## config.mk

```make
export PLATFORM = ihp-sg13g2
export DESIGN_NAME = uart_tx_arbiter
export DESIGN_NICKNAME = d
export VERILOG_FILES = /design/src/rtl/uart_tx_arbiter.sv
export SDC_FILE = /design/constraint.sdc
export NUM_CORES = 1
export LEC_CHECK = 0
export BUFFER_PORTS_ARGS = -buffer_cell sg13g2_buf_2
export CORE_MARGIN = 25
export CORE_UTILIZATION = 50
export DETAILED_ROUTE_END_ITERATION = 8
export PLACE_DENSITY = 0.78
export SYNTH_ARGS = -nofsm -noshare
export SYNTH_HDL_FRONTEND = slang
export SYNTH_SLANG_ARGS = --single-unit
```

## constraint.sdc

```tcl
create_clock -name clk -period 1.25 [get_ports clk]
set_clock_uncertainty 0.1 [all_clocks]
set_input_delay 0.125 -clock clk [delete_from_list [all_inputs] [get_ports clk]]
set_output_delay 0.125 -clock clk [all_outputs]
set_load 0.005 [all_outputs]
```

## src/rtl/uart_tx_arbiter.sv

```systemverilog
// Round-robin arbiter sharing one UART transmitter between N_REQ clients.
// Ports: clk, rst_n, req/req_data (clients), gnt, tx_* (transmitter), owner, active, err.
module uart_tx_arbiter #(
  parameter int N_REQ     = 4,
  parameter int DW        = 8,
  parameter int MAX_BURST = 4,
  parameter int TIMEOUT   = 2048,
  localparam int OW       = $clog2(N_REQ)
) (
  input  logic                clk,
  input  logic                rst_n,
  input  logic [N_REQ-1:0]    req,
  input  logic [N_REQ*DW-1:0] req_data,
  output logic [N_REQ-1:0]    gnt,
  output logic                tx_start,
  output logic [DW-1:0]       tx_data,
  input  logic                tx_busy,
  input  logic                tx_done,
  output logic [OW-1:0]       owner,
  output logic                active,
  output logic                err
);

  localparam logic [1:0] S_IDLE  = 2'd0;
  localparam logic [1:0] S_START = 2'd1;
  localparam logic [1:0] S_WAIT  = 2'd2;

  localparam logic [11:0] TO_LAST = 12'(TIMEOUT - 1);
  localparam logic [3:0]  MB      = 4'(MAX_BURST);

  logic [1:0]    state;
  logic [OW-1:0] last;
  logic [OW-1:0] sel;
  logic [3:0]    burst_cnt;
  logic [11:0]   to_cnt;
  int            idx_w;

  // sequencing relies on tx_done only
  logic unused_busy;
  assign unused_busy = tx_busy;

  // first requester after the previous owner, wrapping
  always_comb begin
    sel   = '0;
    idx_w = 0;
    for (int i = N_REQ - 1; i >= 0; i--) begin
      idx_w = int'(last) + 1 + i;
      if (idx_w >= N_REQ) idx_w = idx_w - N_REQ;
      if (req[idx_w[OW-1:0]]) sel = idx_w[OW-1:0];
    end
  end

  always_ff @(posedge clk or negedge rst_n) begin
    if (!rst_n) begin
      state     <= S_IDLE;
      gnt       <= '0;
      tx_start  <= 1'b0;
      tx_data   <= '0;
      owner     <= '0;
      active    <= 1'b0;
      err       <= 1'b0;
      last      <= OW'(N_REQ - 1);
      burst_cnt <= '0;
      to_cnt    <= '0;
    end else begin
      gnt      <= '0;
      tx_start <= 1'b0;
      err      <= 1'b0;
      unique case (state)
        S_IDLE: begin
          if (|req) begin
            owner     <= sel;
            tx_data   <= req_data[int'(sel)*DW +: DW];
            gnt       <= N_REQ'(1) << sel;
            burst_cnt <= 4'd1;
            active    <= 1'b1;
            state     <= S_START;
          end
        end
        S_START: begin
          tx_start <= 1'b1;
          to_cnt   <= '0;
          state    <= S_WAIT;
        end
        S_WAIT: begin
          // completion wins over a coincident timeout
          if (tx_done) begin
            if (req[owner] && burst_cnt < MB) begin
              tx_data   <= req_data[int'(owner)*DW +: DW];
              gnt       <= N_REQ'(1) << owner;
              burst_cnt <= burst_cnt + 4'd1;
              state     <= S_START;
            end else begin
              last   <= owner;
              active <= 1'b0;
              state  <= S_IDLE;
            end
          end else if (to_cnt == TO_LAST) begin
            err    <= 1'b1;
            last   <= owner;
            active <= 1'b0;
            state  <= S_IDLE;
          end else begin
            to_cnt <= to_cnt + 12'd1;
          end
        end
        default: begin
          active <= 1'b0;
          state  <= S_IDLE;
        end
      endcase
    end
  end

endmodule

```

# Word level (Yosys, flattened, before mapping)
# Cells that the tools add are included.
[word_totals]
ff_bits = 37
out_inout_bits = 17
inputBits = 40
elab_cells = 108
[classes]
reduce_logical = 12
n_shift = 4
magnitude_cmp = 10
mux = 50
bitwise = 1
n_eq_ne = 11
addsub = 10
[op_table]
columns = ["op", "count"]
rows = [
  ["32-bit by 6-bit indexed part select with 8-bit output", 2],
  ["2-bit two-way mux", 14],
  ["12-bit two-way mux", 2],
  ["4-bit two-way mux", 6],
  ["8-bit two-way mux", 3],
  ["12-bit one-hot mux with 2 select lines", 1],
  ["4-bit one-hot mux with 2 select lines", 2],
  ["8-bit one-hot mux with 2 select lines", 1],
  ["2-bit by 3-bit < comparator with 1-bit output (second input constant)", 5],
  ["1-bit two-way mux", 14],
  ["12-bit by 1-bit adder with 12-bit output (second input constant)", 1],
  ["12-bit by 11-bit == test with 1-bit output (second input constant)", 1],
  ["4-bit by 3-bit >= comparator with 1-bit output (second input constant)", 3],
  ["2-bit != test (second input constant)", 6],
  ["1-bit binary-select mux with 2-bit select", 5],
  ["3-bit by 2-bit adder with 4-bit output (second input constant)", 2],
  ["4-bit AND reduction", 2],
  ["1-bit by 2-bit left shift with 4-bit output (first input constant)", 2],
  ["2-bit by 1-bit subtractor with 2-bit output (second input constant)", 4],
  ["3-bit != test (second input constant)", 2],
  ["2-bit one-hot mux with 3 select lines", 1],
  ["3-bit AND reduction", 2],
  ["2-bit nonzero test", 3],
  ["3-bit by 1-bit adder with 4-bit output (second input constant)", 1],
  ["12 further kinds", 13],
]

# Logic depth before layout (Yosys ltp)
# Gate-level depths: netlist (run 1).
[logic_depth]
depth_word = 13
mapped_depth = 8
depth_no_buf = 7

# Worst setup path after synthesis (run 1)
# No wires, ideal clock.
[synth_timing]
kind = "register to register"
startpoint = "register last[1]"
endpoint = "register tx_data[2]"
required_time_ps = 1027
path_buffers = 2
setup_ps = 123
path_stages_with_launch = 9
path_slack_ps = -34
period_less_slack_ps = 1284
arrival_ps = 1061
cell_sequence = "dfrbpq_1 > mux2_1 > a22oi_1 > nand2_1 > buf_4 > buf_4 > mux2_1 > o21ai_1 > o21ai_1"
[synth_via]
elab_chain_len = 13
word_cells_on_any_way = 31
classes_between = "add/sub: 8; order compare: 4; shift: 1; mux: 18"
[synth_rtl]
columns = ["element", "line_no", "text"]
rows = [
  ["start, declared", "32", "logic [OW-1:0] last;"],
  ["start signal, assigned", "62", "last <= OW'(N_REQ - 1);"],
  ["start signal, assigned", "94", "last <= owner;"],
  ["start signal, assigned", "100", "last <= owner;"],
  ["2-bit by 1-bit adder with 3-bit output *", "47", "idx_w = int'(last) + 1 + i;"],
  ["3-bit by 2-bit adder with 4-bit output", "47", ""],
  ["4-bit by 3-bit >= comparator with 1-bit output / 2-bit by 1-bit subtractor with 2-bit output (equally long branches)", "48", "if (idx_w >= N_REQ) idx_w = idx_w - N_REQ;"],
  ["2-bit two-way mux", "48", ""],
  ["1-bit binary-select mux with 2-bit select", "49", "if (req[idx_w[OW-1:0]]) sel = idx_w[OW-1:0];"],
  ["1-bit two-way mux (not written as such)", "49", ""],
  ["2-bit two-way mux (3 in series)", "49", ""],
  ["2-bit two-way mux *", "49", ""],
  ["32-bit by 6-bit indexed part select with 8-bit output *", "73", "tx_data <= req_data[int'(sel)*DW +: DW];"],
  ["8-bit two-way mux *", "71", "if (|req) begin"],
  ["8-bit one-hot mux with 2 select lines *", "69", "unique case (state)"],
  ["end signal, assigned", "73", ""],
  ["end signal, assigned", "89", "tx_data <= req_data[int'(owner)*DW +: DW];"],
  ["end, declared", "16", "output logic [DW-1:0] tx_data,"],
]
# Mark *: on every way between the ends. The rest lies on a longest branch, timed or not. The select of a mux whose other input is x is not followed.
# A chain may end at the register's enable or synchronous reset.

# Final worst setup path (run 1)
# Same ends and word-level chain as after synthesis.

==> flow_metrics.tcl, run 1 <==
set metrics [dict create \
    drive_gt1_frac 0.283 \
    fin_ws_ps -59.9 \
    finalSetupViolCount 6 \
    muxShareOfSynthArea 0.166 \
    hp-class "primary input to asynchronous set/reset pin" \
    vias_per_cell 6.05 \
    rsz0062_at_grt "yes" \
    seq_area_frac_synth 0.438 \
    port_buffers 55 \
    drc 0 \
    wire_per_inst_um 25.7 \
    synthDominantCellAreaShare 0.438 \
    relSlewSlack 0.905 \
    max-cap-violations 0 \
    fmax_ghz 0.763 \
    place_ws_ps -120 \
    tritoncts "done" \
    synth_comb_area_leader "simple AND/OR/NAND/NOR gates" \
    synthFlopType "dfrbpq_1" \
    worstPathMaxFanout 8 \
    drtPass1Iterations 4 \
    start_util 0.528 \
    synth-simple-area-share 0.209 \
    synth_most_common_cell "dfrbpq_1" \
    insertedDiodeCount 0 \
    holdBufCountCts 0 \
    drt_wl_total_um 9530 \
    drv_slew 0 \
    clockBufferDepth 2 \
    fp.dieW_um 141 \
    syn-cell-area_um2 4140 \
    area_growth_pct 29.9 \
    pwr_density_cell_nw_per_um2 937 \
    synth_cells 243 \
    start_kind "flip-flop" \
    synth_compound_area_frac 0.132 \
    hold_violations 0 \
    drtAntennaViolNets 0 \
    rows 23 \
    drt-initial-drc-count 122 \
    failed_checks "negative setup slack" \
    grt_start_max_net_pins 9 \
    r2r_start "last[1]" \
    antenna_found_initial 0 \
    ir_drop_mv 11.6 \
    cts.sinks 37 \
    clk_latency_ps 220 \
    syn_area_per_cell_um2 17.0 \
    slowest_delay_ps 210 \
    grt_remaining_overflow 0 \
    vias 2246 \
    worst_pin_slew_ps 239 \
    gp_congestion 0.529 \
    drv_fanout 0 \
    yosys.area.top_type "dfrbpq_1" \
    die_area_um2 19900 \
    rrSetupSlack_ps -60 \
    ios 57 \
    chipHeight_um 141 \
    worstPathRequired_ps 1250 \
    crit_arrival_ps 1310 \
    track_usage 0.0633 \
    ys_ff_latch 37 \
    status "complete, but fails checks" \
    numCtsBuffers 9 \
    yosysWarnings 1 \
    path_cells "mux2_1 > a22oi_1 > nand2_2 > buf_8 > mux2_1 > o21ai_1 > o21ai_1" \
    grt_pass1_vias 2211 \
    tapCellCount 0 \
    cts-root-buf "buf_4" \
    fillers 383 \
    setup.worst_path.class "flip-flop to flip-flop" \
    dp_hpwl_um 7450 \
    r2r_end "tx_data[2]" \
    final.period_utilization 1.05 \
    ys_types 31 \
    final_nets 406 \
    fp.coreArea_um2 7850 \
    crit_path_end_kind "flip-flop" \
    synthTopCellsByArea "dfrbpq_1 44%, mux2_1 8.3%, mux4_1 8.3%" \
    fin_area_um2 5380 \
    r2r_cells 7 \
    cts_max_level 3 \
    layout_min_cycle_time_ps 1310 \
    crit_slowest_cell "dfrbpq_2" \
    synth_commonest_cells "37 x dfrbpq_1, 36 x o21ai_1, 26 x nand2_1" \
    grt_pass1_wl_um 13900 \
    syn-num-nets 283 \
    path_clk_slew_ps 40 \
    p_leak_uw 0.191 \
    synth_xor_area_frac 0.00351 \
    place_area_um2 4990 \
]
==> metal layers <==
metal   GRT usage  routed length (um)  vias to the layer above
Metal4    0.00141                 321                        0
Metal2      0.158                5240                     1021
Metal5          0                   0                        -
Metal1          -                   -                     1165
Metal3      0.100                3970                       60
==> critical path, delay by kind of cell, from the launching register on <==
family / cells / cell delay (ps)
AO/OA/AOI/OAI: 3 / 350
multiplexers: 2 / 300
flip-flops: 1 / 210
AND/OR/NAND/NOR: 1 / 130
buffers and inverters: 1 / 120
==> cells in the final DEF, fill, tap and decap left out, drive strengths merged <==
cell type / Yosys / routed
a21o: 2 / 2
a21oi: 11 / 11
a221oi: 2 / 2
a22oi: 6 / 6
and2: 6 / 6
and3: 2 / 2
and4: 1 / 1
buf: 10 / 135
dfrbpq: 37 / 37
inv: 14 / 17
mux2: 19 / 19
mux4: 9 / 9
nand2: 26 / 26
nand2b: 11 / 11
nand3: 11 / 11
nand3b: 4 / 4
nand4: 7 / 7
nor2: 14 / 14
nor2b: 5 / 5
nor3: 4 / 4
nor4: 3 / 3
o21ai: 36 / 36
or2: 2 / 2
xnor2: 1 / 1
==> how the worst max path moves through the flow <==
stage	from	end	slack [ps]	cells after the start
floorplan	owner[0]	tx_data[0]	-8	8
global placement	last[1]	tx_data[2]	-30	7
detailed placement	last[1]	tx_data[2]	-120	7
CTS	last[1]	tx_data[2]	-50	7
global route	to_cnt[1]	last[1]	-100	9
finish	last[1]	tx_data[2]	-60	7
==> logic make-up after synthesis <==
group	count (synthesis)
DFF	37
buffers and inverters	24
AOI/OAI and AO/OA	57
xor gates and xnor gates	1
muxes	28
and+or+nand+nor	96
==> report_power, final <==
| part | total, uW | internal (uW) | switching [uW] |
|---|---|---|---|
| registers | 2270 | 2120 | 147 |
| clock network | 583 | 307 | 276 |
| logic | 2180 | 1140 | 1050 |
| total | 5040 | 3560 | 1470 |
==> repair_timing <==
item,CTS,global route
pin swaps,4,24
setup endpoints to repair,17,25
setup buffers,3,6
gates resized for setup,4,28
==> registers in the layout, indices dropped and copies added, names as in the netlist <==
name / cells
active: 1
burst_cnt: 4
err: 1
gnt: 4
last: 2
owner: 2
state: 2
to_cnt: 12
tx_data: 8
tx_start: 1
==> area by class of cell <==
| class | instances | area (um2) | share of cell area |
|---|---|---|---|
| Timing Repair Buffer | 122 | 1130 | 0.210 |
| Sequential cell | 37 | 1820 | 0.339 |
| Clock inverter | 3 | 16.3 | 0.00304 |
| Multi-Input combinational cell | 182 | 2160 | 0.403 |
| Clock buffer | 13 | 160 | 0.0297 |
| Inverter | 14 | 88.9 | 0.0165 |
==> metrics by stage <==
step                power [uW]  utilization  cells  hold slack [ps]  setup TNS (ps)
floorplan                 3550            -    243              122           -54.0
global placement          4210        0.636    346              157           -89.6
detailed placement        4270        0.636    346              163            -540
CTS                       4860        0.663    365             48.9           -62.1
global route              5320        0.685    371             43.3           -1360
finish                    5040        0.685    371             58.6            -144
(Power assumes the default switching activity.)
==> run 2: changes to the inputs <==
==> constraint.sdc (replaced) <==
create_clock -name clk -period 1.25 [get_ports clk]
set_clock_uncertainty 0.1 [all_clocks]
set_input_delay 0.25 -clock clk [delete_from_list [all_inputs] [get_ports clk]]
set_output_delay 0.25 -clock clk [all_outputs]
set_load 0.005 [all_outputs]
==> flow_metrics.tcl, run 2 (same netlist as run 1, synthesis figures left out) <==
set metrics [dict create \
    drtPass1Iterations 5 \
    largest_reg_flops 12 \
    drv_fanout 0 \
    drtAntennaViolNets 0 \
    vias 2373 \
    place_area_um2 5110 \
    relSlewSlack 0.907 \
    fin_area_um2 5590 \
    drt-initial-drc-count 169 \
    hp-class "primary input to asynchronous set/reset pin" \
    holdBufCountCts 0 \
    vias_per_cell 6.16 \
    p_leak_uw 0.182 \
    grt_start_max_net_pins 9 \
    slowest_delay_ps 220 \
    regMostFlops "to_cnt" \
    max-cap-violations 0 \
    ir_drop_mv 11.5 \
    fp.dieW_um 141 \
    failed_checks "negative setup slack" \
    path_clk_slew_ps 50 \
    start_kind "flip-flop" \
    path_cells "mux2_1 > a22oi_1 > nand2_1 > buf_8 > buf_8 > mux2_1 > o21ai_1 > o21ai_1" \
    final_nets 420 \
    tritoncts "done" \
    die_area_um2 19900 \
    final_cell_mix "69 x buf_2, 58 x buf_1, 36 x o21ai_1" \
    final_util 0.712 \
    numCtsBuffers 9 \
    start_util 0.528 \
    tapCellCount 0 \
    cts-root-buf "buf_4" \
    final.period_utilization 1.04 \
    drv_slew 0 \
    rsz0062_at_grt "yes" \
    crit_slowest_cell "dfrbpq_2" \
    setup.worst_path.class "flip-flop to flip-flop" \
    area_growth_pct 35.0 \
    grt_pass1_wl_um 14600 \
    wire_per_inst_um 25.8 \
    worst_pin_slew_ps 232 \
    layout_min_cycle_time_ps 1300 \
    crit_arrival_ps 1300 \
    worstPathMaxFanout 5 \
    p_total_uw 5220 \
    final_common_cell "buf_2" \
    clk_latency_ps 230 \
    rows 23 \
    hold_violations 0 \
    fp.coreArea_um2 7850 \
    fillers 371 \
    insertedDiodeCount 0 \
    dp_hpwl_um 7550 \
    gp_congestion 0.530 \
    crit_path_end_kind "flip-flop" \
    drc 0 \
    clockBufferDepth 2 \
    reg_top3 "to_cnt (12), tx_data (8)" \
    pwr_density_cell_nw_per_um2 933 \
    drive_gt1_frac 0.296 \
    grt_pass1_vias 2280 \
    fin_ws_ps -47.7 \
    track_usage 0.0662 \
    worstPathRequired_ps 1250 \
    tns_ps -188 \
    finalSetupViolCount 9 \
    ios 57 \
    chipHeight_um 141 \
    grt_remaining_overflow 0 \
    drt_wl_total_um 9920 \
    fmax_ghz 0.771 \
    antenna_found_initial 0 \
    status "complete, but fails checks" \
    cts.sinks 37 \
    port_buffers 55 \
    cts_max_level 3 \
]
==> run 2: what timing repair did <==
action                                  4_1_cts  5_1_grt
endpoints found under the hold margin         0        0
pin swaps                                     5       26
endpoints found under the setup margin       12       31
setup buffers                                 8        9
resized for setup                             8       28
==> run 2: worst paths after layout <==
| check | start | endpoint | slack, ps | depth (start not counted) |
|---|---|---|---|---|
| min reg2reg | to_cnt[11] | to_cnt[11] | 170 | 2 |
| max | last[1] | tx_data[0] | -50 | 8 |
| min in group clk | to_cnt[11] | to_cnt[11] | 170 | 2 |
| max in group asynchronous | rst_n | active | 560 | 3 |
| min | rst_n | tx_data[7] | 150 | 1 |
| max reg2reg | last[1] | tx_data[0] | -50 | 8 |
==> run 2: layout make-up <==
cell class / count / area, um2 / share of cell area
clock buffers: 13 / 160 / 0.0286
clock inverters: 3 / 16.3 / 0.00292
inverters: 14 / 88.9 / 0.0159
multi-input cells: 182 / 2170 / 0.388
flip-flops and latches: 37 / 1820 / 0.326
repair buffers: 136 / 1330 / 0.238
==> run 2: layer usage <==
| layer | GRT usage | wire length, um | vias up |
|---|---|---|---|
| Metal1 | - | - | 1199 |
| Metal2 | 0.172 | 5370 | 1061 |
| Metal3 | 0.100 | 4010 | 111 |
| Metal4 | 0.00141 | 542 | 2 |
| Metal5 | 0 | 1 | - |
==> run 2: where the power goes <==
part	switching [uW]	internal [uW]	total [uW]
clock	282	307	589
combinational	1060	1280	2340
sequential	161	2120	2280
total	1510	3710	5220
==> run 2: critical path, delay by kind of cell (launching register included) <==
family | cells | cell delay, ps
muxes | 2 | 300
AOI/OAI and AO/OA | 3 | 260
DFF | 1 | 220
and+or+nand+nor | 1 | 110
buffers and inverters | 2 | 190
==> run 2: metrics by stage <==
| stage | cells | setup slack, ps | hold slack [ps] |
|---|---|---|---|
| after floorplan | 243 | -7.72 | 146 |
| after global placement | 355 | -107 | 161 |
| after detailed placement | 355 | -161 | 165 |
| after CTS | 379 | -12.9 | 147 |
| after global routing | 385 | -99.4 | 135 |
| final | 385 | -47.7 | 151 |
==> run 3: changes to the inputs <==
ABC_AREA = 1   (was not set)
CELL_PAD_IN_SITES_DETAIL_PLACEMENT = 0   (was not set)
CELL_PAD_IN_SITES_GLOBAL_PLACEMENT = 1   (was not set)
CORE_UTILIZATION = 38   (was 50)
PLACE_DENSITY = not set   (was 0.78)
PLACE_DENSITY_LB_ADDON = 0.1   (was not set)
==> flow_metrics.tcl, run 3 <==
set metrics [dict create \
    insertedDiodeCount 0 \
    cts.sinks 37 \
    worstPathMaxFanout 8 \
    wl_metal4_um 131 \
    crit_path_end_kind "flip-flop" \
    tapCellCount 0 \
    drtPass1Iterations 4 \
    ir_drop_mv 9.13 \
    vias 2686 \
    place_ws_ps -307 \
    r2r_end "tx_data[6]" \
    tritoncts "done" \
    path_delay_family "simple AND/OR/NAND/NOR gates" \
    synth_commonest_cells "91 x nand2_1, 40 x nand3_1, 39 x a21oi_1" \
    rows 27 \
    dp_hpwl_um 8660 \
    yosysWarnings 1 \
    setup.worst_path.class "flip-flop to flip-flop" \
    fillers 669 \
    slowest_delay_ps 230 \
    reg_top3 "to_cnt (12), tx_data (8)" \
    drv_fanout 0 \
    antenna_found_initial 0 \
    relSlewSlack 0.905 \
    hp-class "primary input to asynchronous set/reset pin" \
    drive_gt1_frac 0.306 \
    drv_slew 0 \
    grt_start_max_net_pins 9 \
    clockBufferDepth 2 \
    finalSetupViolCount 33 \
    final_common_cell "buf_1" \
    multi_input_area_um2 2380 \
    rrSetupSlack_ps -240 \
    drc 0 \
    synthDominantCellAreaShare 0.422 \
    largest_reg_flops 12 \
    yosys.area.top_type "dfrbpq_1" \
    max-cap-violations 0 \
    r2r_start "last[0]" \
    synthFlopType "dfrbpq_1" \
    crit_buf_inv 2 \
    place_area_um2 5520 \
    r2r_cells 14 \
    layout_min_cycle_time_ps 1490 \
    hold_violations 0 \
    drt_wl_total_um 11000 \
    start_kind "flip-flop" \
    path_clk_slew_ps 50 \
    syn-num-nets 378 \
    gp_congestion 0.512 \
    wire_per_inst_um 21.9 \
    port_buffers 55 \
    synth_cells 338 \
    synthTopCellsByArea "dfrbpq_1 42%, nand2_1 15%, nand3_1 8.5%" \
    status "complete, but fails checks" \
    final_cell_mix "79 x buf_1, 72 x buf_2, 69 x nand2_1" \
    fin_worst_hold_slack_ps 154 \
    crit_top_cell "nand2_2" \
    worstPathRequired_ps 1270 \
    crit_slowest_cell "dfrbpq_2" \
    ios 57 \
    final_nets 540 \
    syn_area_per_cell_um2 12.7 \
    seq_area_frac_synth 0.422 \
    track_usage 0.0630 \
    wl_metal3_um 5300 \
    pwr_density_cell_nw_per_um2 1100 \
    final.period_utilization 1.19 \
    regMostFlops "to_cnt" \
    synth_most_common_cell "nand2_1" \
    start_util 0.398 \
    drtAntennaViolNets 0 \
    grt_remaining_overflow 0 \
    ys_ff_latch 37 \
    chipHeight_um 156 \
    syn-cell-area_um2 4290 \
    fp.dieW_um 156 \
    wl_metal2_um 5600 \
    clk_latency_ps 220 \
    worst_pin_slew_ps 237 \
    fp.coreArea_um2 10800 \
    fin_area_um2 6010 \
    path_cells "buf_2 > o21ai_1 > nor2_2 > nor2_2 > nand2_2 > nand2_2 > nand2_2 > buf_2 > nor2_2 > nand2_1 > nor2b_2 > nand2_2 > nand2_2 > nand2_1" \
    ys_types 23 \
    cts_max_level 3 \
    drt-initial-drc-count 162 \
    die_area_um2 24400 \
    cts-root-buf "buf_4" \
    numCtsBuffers 9 \
    rsz0062_at_grt "yes" \
    area_growth_pct 40.0 \
    fmax_ghz 0.670 \
    grt_pass1_vias 2805 \
    crit_arrival_ps 1510 \
    grt_pass1_wl_um 17400 \
    failed_checks "negative setup slack" \
    vias_per_cell 5.34 \
    fin_ws_ps -242 \
    p_leak_uw 0.321 \
    holdBufCountCts 0 \
    ff_latch_area_um2 1820 \
]
## run 3: cell count changes in the layout (fill, tap and decap cells not counted), sizes merged, moves of 21 or more
cell and change:
inv +22, o21ai -26, nand3 +29, buf +21, a21oi +28, nand2 +69
## run 3: repair_timing
| action | in CTS | in global routing |
|---|---|---|
| resized for setup | 15 | 33 |
| pin swaps | 17 | 16 |
| setup buffers | 16 | 8 |
| endpoints found under the setup margin | 32 | 35 |
## run 3: worst max-delay path by stage
stage                             to  cells after the start       from
after floorplan            to_cnt[6]                     10  to_cnt[2]
after global routing      tx_data[6]                     14    last[0]
final                     tx_data[6]                     14    last[0]
after CTS                 tx_data[2]                     13    last[0]
after global placement    tx_data[2]                     13    last[0]
after detailed placement  tx_data[2]                     13    last[0]
## run 3: stage by stage
step	util	total power, uW	std cells	setup TNS, ps
floorplan	-	4210	338	-3100
global placement	0.512	5460	472	-4470
detailed placement	0.512	5500	472	-5380
CTS	0.543	6280	501	-4740
global route	0.558	7170	503	-10370
finish	0.558	6630	503	-5210
## run 3: logic make-up after synthesis
kind of cell,Yosys count,share of synthesized area
and+or+nand+nor,192,0.362
DFF,37,0.422
xor gates and xnor gates,1,0.00338
AOI/OAI and AO/OA,64,0.149
buffers and inverters,44,0.0634
## run 3: report_power, final
| group | internal, uW | switching (uW) |
|---|---|---|
| clock network | 289 | 287 |
| registers | 2130 | 155 |
| logic | 1720 | 2050 |
| total | 4140 | 2490 |
## run 3: final cells by class
type,instances,share of cell area
inverter,36,0.0377
timing repair buffer,159,0.236
clock buffer,11,0.0241
sequential,37,0.303
multi-input combinational,257,0.396
clock inverter,3,0.00272
## run 3: metal layers
layer	global-route usage	part of all wire
Metal5	0	0
Metal4	0	0.012
Metal3	0.109	0.48
Metal2	0.147	0.51
